**src/rtl/bus_ctrl.sv**
```systemverilog
// bus_ctrl: single-master bus controller between the cpu bus master port and
// NSLAVE slaves. It registers each request, decodes the slave number into a
// one-hot select, waits for the selected slave's ack with a timeout, and
// returns a one-cycle ready pulse with read data or an error flag.
module bus_ctrl #(
    parameter int unsigned XLEN        = 32,
    parameter int unsigned SLAVE_WIDTH = 4,
    parameter int unsigned NSLAVE      = 4,
    parameter int unsigned TIMEOUT     = 15
) (
    input  logic                          clk,
    input  logic                          rst,
    input  logic                          m_req,
    input  logic                          m_wen,
    input  logic [2:0]                    m_mode,
    input  logic [SLAVE_WIDTH-1:0]        m_num,
    input  logic [XLEN-SLAVE_WIDTH-1:0]   m_addr,
    input  logic [XLEN-1:0]               m_dat_i,
    output logic [XLEN-1:0]               m_dat_o,
    output logic                          m_ready,
    output logic                          m_err,
    output logic [NSLAVE-1:0]             s_sel,
    output logic                          s_wen,
    output logic [2:0]                    s_mode,
    output logic [XLEN-SLAVE_WIDTH-1:0]   s_addr,
    output logic [XLEN-1:0]               s_dat_o,
    input  logic [NSLAVE*XLEN-1:0]        s_dat_i,
    input  logic [NSLAVE-1:0]             s_ack,
    output logic [7:0]                    err_cnt
);

    localparam int unsigned AW = XLEN - SLAVE_WIDTH;
    localparam int unsigned CW = $clog2(TIMEOUT + 1);

    typedef enum logic [1:0] {
        ST_IDLE,
        ST_ACCESS,
        ST_RESP
    } state_e;

    state_e            state_q, state_d;
    logic [NSLAVE-1:0] s_sel_q, s_sel_d;
    logic              s_wen_q, s_wen_d;
    logic [2:0]        s_mode_q, s_mode_d;
    logic [AW-1:0]     s_addr_q, s_addr_d;
    logic [XLEN-1:0]   s_dat_o_q, s_dat_o_d;
    logic [XLEN-1:0]   m_dat_o_q, m_dat_o_d;
    logic              m_ready_q, m_ready_d;
    logic              m_err_q, m_err_d;
    logic [CW-1:0]     wait_q, wait_d;
    logic [7:0]        err_cnt_q, err_cnt_d;

    logic [NSLAVE-1:0] sel_dec;
    logic              num_ok;
    logic              ack_hit;
    logic [XLEN-1:0]   rd_mux;

    // One-hot decode; an out-of-range number shifts the bit out, leaving zero
    always_comb begin
        sel_dec = NSLAVE'(1) << m_num;
        num_ok  = |sel_dec;
        ack_hit = |(s_ack & s_sel_q);
    end

    // Read-data slice of the currently selected slave
    always_comb begin
        rd_mux = '0;
        for (int k = 0; k < int'(NSLAVE); k++) begin
            if (s_sel_q[k]) begin
                rd_mux = rd_mux | s_dat_i[k*XLEN +: XLEN];
            end
        end
    end

    // Next-state and register-update logic
    always_comb begin
        state_d   = state_q;
        s_sel_d   = s_sel_q;
        s_wen_d   = s_wen_q;
        s_mode_d  = s_mode_q;
        s_addr_d  = s_addr_q;
        s_dat_o_d = s_dat_o_q;
        m_dat_o_d = m_dat_o_q;
        m_ready_d = 1'b0;
        m_err_d   = 1'b0;
        wait_d    = wait_q;
        err_cnt_d = err_cnt_q;

        case (state_q)
            ST_IDLE: begin
                if (m_req) begin
                    s_wen_d   = m_wen;
                    s_mode_d  = m_mode;
                    s_addr_d  = m_addr;
                    s_dat_o_d = m_dat_i;
                    if (num_ok) begin
                        s_sel_d = sel_dec;
                        wait_d  = '0;
                        state_d = ST_ACCESS;
                    end else begin
                        m_dat_o_d = '0;
                        m_ready_d = 1'b1;
                        m_err_d   = 1'b1;
                        state_d   = ST_RESP;
                    end
                end
            end
            ST_ACCESS: begin
                // Ack is checked before the timeout so a last-cycle ack still succeeds
                if (ack_hit) begin
                    m_dat_o_d = s_wen_q ? '0 : rd_mux;
                    m_ready_d = 1'b1;
                    s_sel_d   = '0;
                    state_d   = ST_RESP;
                end else if (wait_q == CW'(TIMEOUT - 1)) begin
                    m_dat_o_d = '0;
                    m_ready_d = 1'b1;
                    m_err_d   = 1'b1;
                    s_sel_d   = '0;
                    state_d   = ST_RESP;
                end else begin
                    wait_d = wait_q + CW'(1);
                end
            end
            ST_RESP: begin
                if (m_err_q && (err_cnt_q != 8'hFF)) begin
                    err_cnt_d = err_cnt_q + 8'd1;
                end
                state_d = ST_IDLE;
            end
            default: begin
                s_sel_d = '0;
                state_d = ST_IDLE;
            end
        endcase
    end

    // State and output registers with synchronous active-low reset
    always_ff @(posedge clk) begin
        if (!rst) begin
            state_q   <= ST_IDLE;
            s_sel_q   <= '0;
            s_wen_q   <= 1'b0;
            s_mode_q  <= '0;
            s_addr_q  <= '0;
            s_dat_o_q <= '0;
            m_dat_o_q <= '0;
            m_ready_q <= 1'b0;
            m_err_q   <= 1'b0;
            wait_q    <= '0;
            err_cnt_q <= '0;
        end else begin
            state_q   <= state_d;
            s_sel_q   <= s_sel_d;
            s_wen_q   <= s_wen_d;
            s_mode_q  <= s_mode_d;
            s_addr_q  <= s_addr_d;
            s_dat_o_q <= s_dat_o_d;
            m_dat_o_q <= m_dat_o_d;
            m_ready_q <= m_ready_d;
            m_err_q   <= m_err_d;
            wait_q    <= wait_d;
            err_cnt_q <= err_cnt_d;
        end
    end

    assign m_dat_o = m_dat_o_q;
    assign m_ready = m_ready_q;
    assign m_err   = m_err_q;
    assign s_sel   = s_sel_q;
    assign s_wen   = s_wen_q;
    assign s_mode  = s_mode_q;
    assign s_addr  = s_addr_q;
    assign s_dat_o = s_dat_o_q;
    assign err_cnt = err_cnt_q;

endmodule

```
**config.mk**
```make
export PLATFORM = asap7
export DESIGN_NAME = bus_ctrl
export DESIGN_NICKNAME = d
export VERILOG_FILES = /design/src/rtl/bus_ctrl.sv
export SDC_FILE = /design/constraint.sdc
export NUM_CORES = 1
export LEC_CHECK = 0
export BUFFER_PORTS_ARGS = -buffer_cell BUFx2_ASAP7_75t_R
export CORE_ASPECT_RATIO = 0.8
export CORE_MARGIN = 0.5
export CORE_UTILIZATION = 45
export CORNER = WC
export CTS_CLUSTER_SIZE = 25
export DETAILED_ROUTE_END_ITERATION = 10
export PLACE_DENSITY = 0.81
export SLEW_MARGIN = 20
export SYNTH_ARGS = -nofsm -noshare
export SYNTH_HDL_FRONTEND = slang
export SYNTH_SLANG_ARGS = --single-unit
```
**constraint.sdc**
```tcl
# times in ps, capacitances in fF
create_clock -name clk -period 710 [get_ports clk]
set_clock_uncertainty 15 [all_clocks]
set_input_delay 0 -clock clk [delete_from_list [all_inputs] [get_ports clk]]
set_output_delay 0 -clock clk [all_outputs]
set_load 10 [all_outputs]
```
==> results of run 1 <==
-- per-layer routing --
| layer | track usage | up-vias |
|---|---|---|
| M1 | - | 3434 |
| M2 | 0.251 | 4398 |
| M3 | 0.234 | 885 |
| M4 | 0.0584 | 255 |
| M5 | 0.0586 | 0 |
| M6 | 0 | 0 |
| M7 | 0 | - |
-- cells in the final DEF (no fill, tap or decap), types with 2 or more instances in the layout --
cell type and count:
NOR2x1 6, BUFx4f 5, AND4x1 6, BUFx10 20, AO32x1 33, OR2x2 65, AND2x2 8, OAI21x1 2
AO22x1 32, OA211x2 71, OR4x1 4, AO21x1 8, AOI22x1 2, NAND2x1 3, OA21x2 5, BUFx2 699
XNOR2x2 3, OR3x1 5, AOI21x1 4, INVx3 3, DFFHQNx1 116, AND3x1 8, INVx1 120, BUFx3 2
AO221x1 33, AOI211x1 2
-- worst min-delay path: cells and delay by family --
family                 cells  cell delay [ps]
buffers and inverters      3               74
and+or+nand+nor            2               48
AOI/OAI and AO/OA          1               29
-- final cells by class --
cell class                      instances  share of cell area
Clock buffer                           28              0.0387
Clock inverter                          4             0.00241
Inverter                              120              0.0395
Multi-Input combinational cell        306               0.258
Sequential cell                       116               0.254
Tap cell                               90              0.0197
Timing Repair Buffer                  702               0.387
-- logic make-up after synthesis --
logic type	share of synthesized area
buf+inv	0.194
compound gates	0.280
flops	0.400
simple gates	0.121
xor+xnor	0.00568
-- power groups by stage --
| stage | Combinational (mW) | Clock (mW) | Sequential [mW] |
|---|---|---|---|
| after floorplan | 0.0707 | 0 | 0.171 |
| after global placement | 0.0875 | 0 | 0.171 |
| after detailed placement | 0.0879 | 0 | 0.171 |
| after CTS | 0.0986 | 0.180 | 0.167 |
| after global routing | 0.119 | 0.186 | 0.167 |
| final | 0.116 | 0.180 | 0.167 |
-- through the flow --
step	setup WS, ps	cell area [um2]	power (mW)
global route	121	133	0.472
detailed placement	174	99.5	0.259
finish	136	133	0.463
floorplan	297	84.6	0.241
global placement	181	99.5	0.259
CTS	149	119	0.446
-- worst paths after layout --
kind                                 from  cells past startpoint                      end
setup reg to reg  state_q[1]$_SDFFE_PN0P_                      6  m_dat_o[8]$_SDFFE_PN0P_
hold / removal                   m_num[3]                      6  state_q[0]$_SDFFE_PN0P_
hold reg to reg   err_cnt[7]$_SDFFE_PN0P_                      1  err_cnt[7]$_SDFFE_PN0P_
setup / recovery  state_q[1]$_SDFFE_PN0P_                      6  m_dat_o[8]$_SDFFE_PN0P_
-- state kept, by name, summed over array words and instances (netlist names) --
name,flops
state_q,2
wait_q,4
m_dat_o,32
s_addr,28
m_err,1
s_dat_o,32
err_cnt,8
s_wen,1
s_sel,4
m_ready,1
s_mode,3
==> flow_summary.ini, run 1 <==
[detailed_routing]
wl_m3_um = 1300
first_iter_violations = 211
drc_errors = 0
wl_per_cell_um = 1.91
routed_wl_um = 2610
ant_nets = 0
wl_m2_um = 768
route.m4.wl_um = 353
vias = 8972
dr.pass1.iters = 4
routed.top_layer = M5
post_drt_via_cell_ratio = 6.57

[synthesis]
synth_area_leaders = DFFHQNx1 40%, OA211x2 9.8%, BUFx2 9.2%, OR2x2 6.7%, INVx1 6.2%
netlist_area_um2 = 84.6
postSynth.asyncResetShare = 0
yosysMostFrequentCell = INVx1
avgSynthCellArea_um2 = 0.124
yosys.area.top_type_share = 0.400
synth_cells = 685
yosysSeqAreaShare = 0.400
ys_warn_count = 1
synth_top_area_cell = DFFHQNx1
ys_types = 30
synth_top_cells_by_count = 120 x INVx1, 116 x DFFHQNx1, 107 x BUFx2
syn_nets = 888
ys.flop_type = DFFHQNx1
synth_seq_cells = 116

[die]
core_um2 = 186
fp-row-count = 45
pin_count = 313
start_util = 0.456
die_area_um2 = 217
die-height_um = 13.3
die_w_um = 16.3

[cells_and_area]
fin_util = 0.716
drive_above_1_share = 0.696
multiInputGateArea_um2 = 34.4
syn2layout_area_growth_pct = 57.1
diodes = 0
nNetsFinal = 1466
fin_cells = 1366
nFillCells = 806
seq_area_um2 = 33.8

[grt]
grt-ovfl-total = 0
grt_pass1_vias = 7753
grt_pass1_wl_um = 3440
grt_usage = 0.122
grt_max_degree = 99

[pwr]
cell_internal_pwr_mw = 0.333
power_frac_comb = 0.250
vdd_ir_drop_max_mv = 2.63
pwr-share-clk = 0.389
seq_power_share = 0.360
p_sw_frac = 0.276
p_sw_mw = 0.128
leakagePower_nw = 1820
p_per_area_nw_per_um2 = 3480

[clock_network]
htreeDepth = 4
cts_hold_repair.buffers = 199
cts.sinks = 116
path_clk_slew_ps = 21
numCtsBuffers = 17
tritoncts = built
cts_root_buf = BUFx4
cts_resized = 0
cts_setup_buffers = 0
cts_buffer_depth = 2
clkLatencyLatePin_ps = 121

[timing]
period_needed_ps = 574
report.final.slew_viol_count = 0
rsz0062_at_grt = false
slew_headroom = 0.218
tns_ps = 0
hold_slack_ps = -2.84
fin_crit_sh = 0.809
hold_viol = 1
max_freq_mhz = 1740
setup_violations = 0
worst_slew_pin_slew_ps = 250

[setup_path]
worstPathCellList = AND3x4 -> AO32x1 -> AOI21x1 -> BUFx2 -> AO32x1 -> BUFx2
end_kind = flop
max_stage_delay_ps = 129
required_ps = 795
crit_slowest_cell = DFFHQNx1
path_buf_inv = 2
critPathLaunchType = flop
crit_type = reg2reg
cpLargestDelayFamily = compound AO/OA/AOI/OAI gates
ff2ff_setup_slack_ps = 136
crit_fanout = 21
worstPathArrival_ps = 659

[run_status]
violations = negative hold slack
outcome = complete, but fails checks

[worst_hold_path]
hold_class = in2reg

[placed_design]
dp_cells = 952
place.gp.congestion = 0.578
dpl.hpwl_um = 1410
numPortBuffers = 312

[flow_run]
drv_cap = 0
Note: power is estimated with default switching activity, not from simulation.
==> run 2: changes to the inputs <==
CORE_UTILIZATION = 44   (was 45)
PLACE_DENSITY = 0.83   (was 0.81)
clock period = 470 ps   (was 710 ps; I/O delays follow)
==> flow_summary.ini, run 2 (synthesis results as in run 1) <==
[clock_network]
tritoncts = built
clkLatencyLatePin_ps = 123
htreeDepth = 4
cts_buffer_depth = 2
cts_resized = 0
path_clk_slew_ps = 21
cts.sinks = 116
cts_root_buf = BUFx4
cts_setup_buffers = 0
numCtsBuffers = 17

[setup_path]
ff2ff_setup_slack_ps = 19
crit_end = m_dat_o[11]$_SDFFE_PN0P_
crit_slowest_cell = DFFHQNx1
crit_top_cell = AO32x1
r2r_cells = 7
critPathLaunchType = flop
max_stage_delay_ps = 111
crit_type = reg2reg
worstPathCellList = NOR2x1 -> AND3x1 -> AO32x1 -> AOI21x1 -> BUFx3 -> AO32x1 -> BUFx2
reg2reg_from = wait_q[1]$_SDFFE_PN0P_
worstPathArrival_ps = 535
r2r_end = m_dat_o[11]$_SDFFE_PN0P_
end_kind = flop
critical_path.startpoint = wait_q[1]$_SDFFE_PN0P_
required_ps = 554
crit_fanout = 34

[cells_and_area]
syn2layout_area_growth_pct = 57.5
seq_area_um2 = 33.8
diodes = 0
fin_cells = 1374
layout_commonest_cell = BUFx2
final_cell_mix = 705 x BUFx2, 120 x INVx1, 116 x DFFHQNx1
multiInputGateArea_um2 = 34.4
nFillCells = 825
drive_above_1_share = 0.698
nNetsFinal = 1475

[grt]
grt-ovfl-total = 0
grt_usage = 0.122
grt_pass1_vias = 7781
grt_max_degree = 69
grt_pass1_wl_um = 3440

[die]
die_w_um = 16.5
start_util = 0.451
core_um2 = 188
fp-row-count = 45
die_area_um2 = 221
die-height_um = 13.4
pin_count = 313

[run_status]
outcome = finished clean

[timing]
hold_viol = 0
period_needed_ps = 451
slew_headroom = 0.272
worst_slew_pin_slew_ps = 233
max_freq_mhz = 2220
fin_crit_sh = 0.960
report.final.slew_viol_count = 0
setup_violations = 0
tns_ps = 0
fin_ws_ps = 18.8
rsz0062_at_grt = false

[detailed_routing]
vias = 9049
drc_errors = 0
first_iter_violations = 239
post_drt_via_cell_ratio = 6.59
wl_per_cell_um = 1.98
route.m4.wl_um = 336
wl_m2_um = 796
wl_m3_um = 1380
routed_wl_um = 2720
dr.pass1.iters = 4
ant_nets = 0

[pwr]
vdd_ir_drop_max_mv = 3.13
p_per_area_nw_per_um2 = 5160
leakagePower_nw = 1830

[worst_hold_path]
hold_class = in2reg
hold_path_depth = 6

[placed_design]
post-place-ws_ps = 45.0
numPortBuffers = 312
place.gp.congestion = 0.595
dpl.hpwl_um = 1470
dp_cells = 957

[flow_run]
drv_cap = 0
==> run 2: what timing repair did <==
| action | 4_1_cts | 5_1_grt |
|---|---|---|
| hold buffers | 199 | 187 |
| endpoints found under the setup margin | 0 | 0 |
| hold endpoints to repair | 113 | 83 |
==> run 2: critical path, delay by kind of cell, from the launching register on <==
kind	cells	cell delay [ps]
simple gates	2	75
buf+inv	2	102
flops	1	111
compound gates	3	123
==> run 2: through the flow <==
stage / utilization / power, mW / hold WS, ps / cell area (um2)
2_1_floorplan: - / 0.364 / 15.6 / 84.6
3_3_place_gp: 0.533 / 0.391 / 47.4 / 99.9
5_1_grt: 0.710 / 0.704 / 2.08 / 133
6_report: 0.710 / 0.688 / 7.15 / 133
4_1_cts: 0.638 / 0.664 / -59.9 / 120
3_5_place_dp: 0.533 / 0.392 / 48.4 / 99.9
==> run 2: layout make-up <==
type | instances | share of cell area
clock buffer | 26 | 0.0362
multi-input combinational | 306 | 0.258
inverter | 120 | 0.0394
timing repair buffer | 711 | 0.390
tap | 90 | 0.0197
clock inverter | 5 | 0.00295
sequential | 116 | 0.254
==> run 2: where the power goes <==
group	switching (mW)	internal [mW]	total [mW]	leakage, nW
clock	0.0958	0.166	0.261	103
sequential	0.00394	0.247	0.251	312
combinational	0.0939	0.0803	0.176	1410
==> run 2: layer usage <==
metal,GRT usage,part of all wire
M2,0.260,0.29
M3,0.230,0.51
M4,0.0520,0.12
M5,0.0562,0.076
M6,0,0
M7,0,0
==> run 2: worst min path at each step <==
| stage | from | end | slack, ps |
|---|---|---|---|
| 2_1_floorplan | m_num[0] | s_sel[1]$_SDFFE_PN0P_ | 16 |
| 3_3_place_gp | m_num[0] | s_sel[1]$_SDFFE_PN0P_ | 47 |
| 3_5_place_dp | m_num[0] | s_sel[1]$_SDFFE_PN0P_ | 48 |
| 4_1_cts | m_dat_i[31] | s_dat_o[31]$_SDFFE_PN0P_ | -60 |
| 5_1_grt | s_dat_i[34] | m_dat_o[2]$_SDFFE_PN0P_ | 2 |
| 6_report | s_dat_i[34] | m_dat_o[2]$_SDFFE_PN0P_ | 7 |
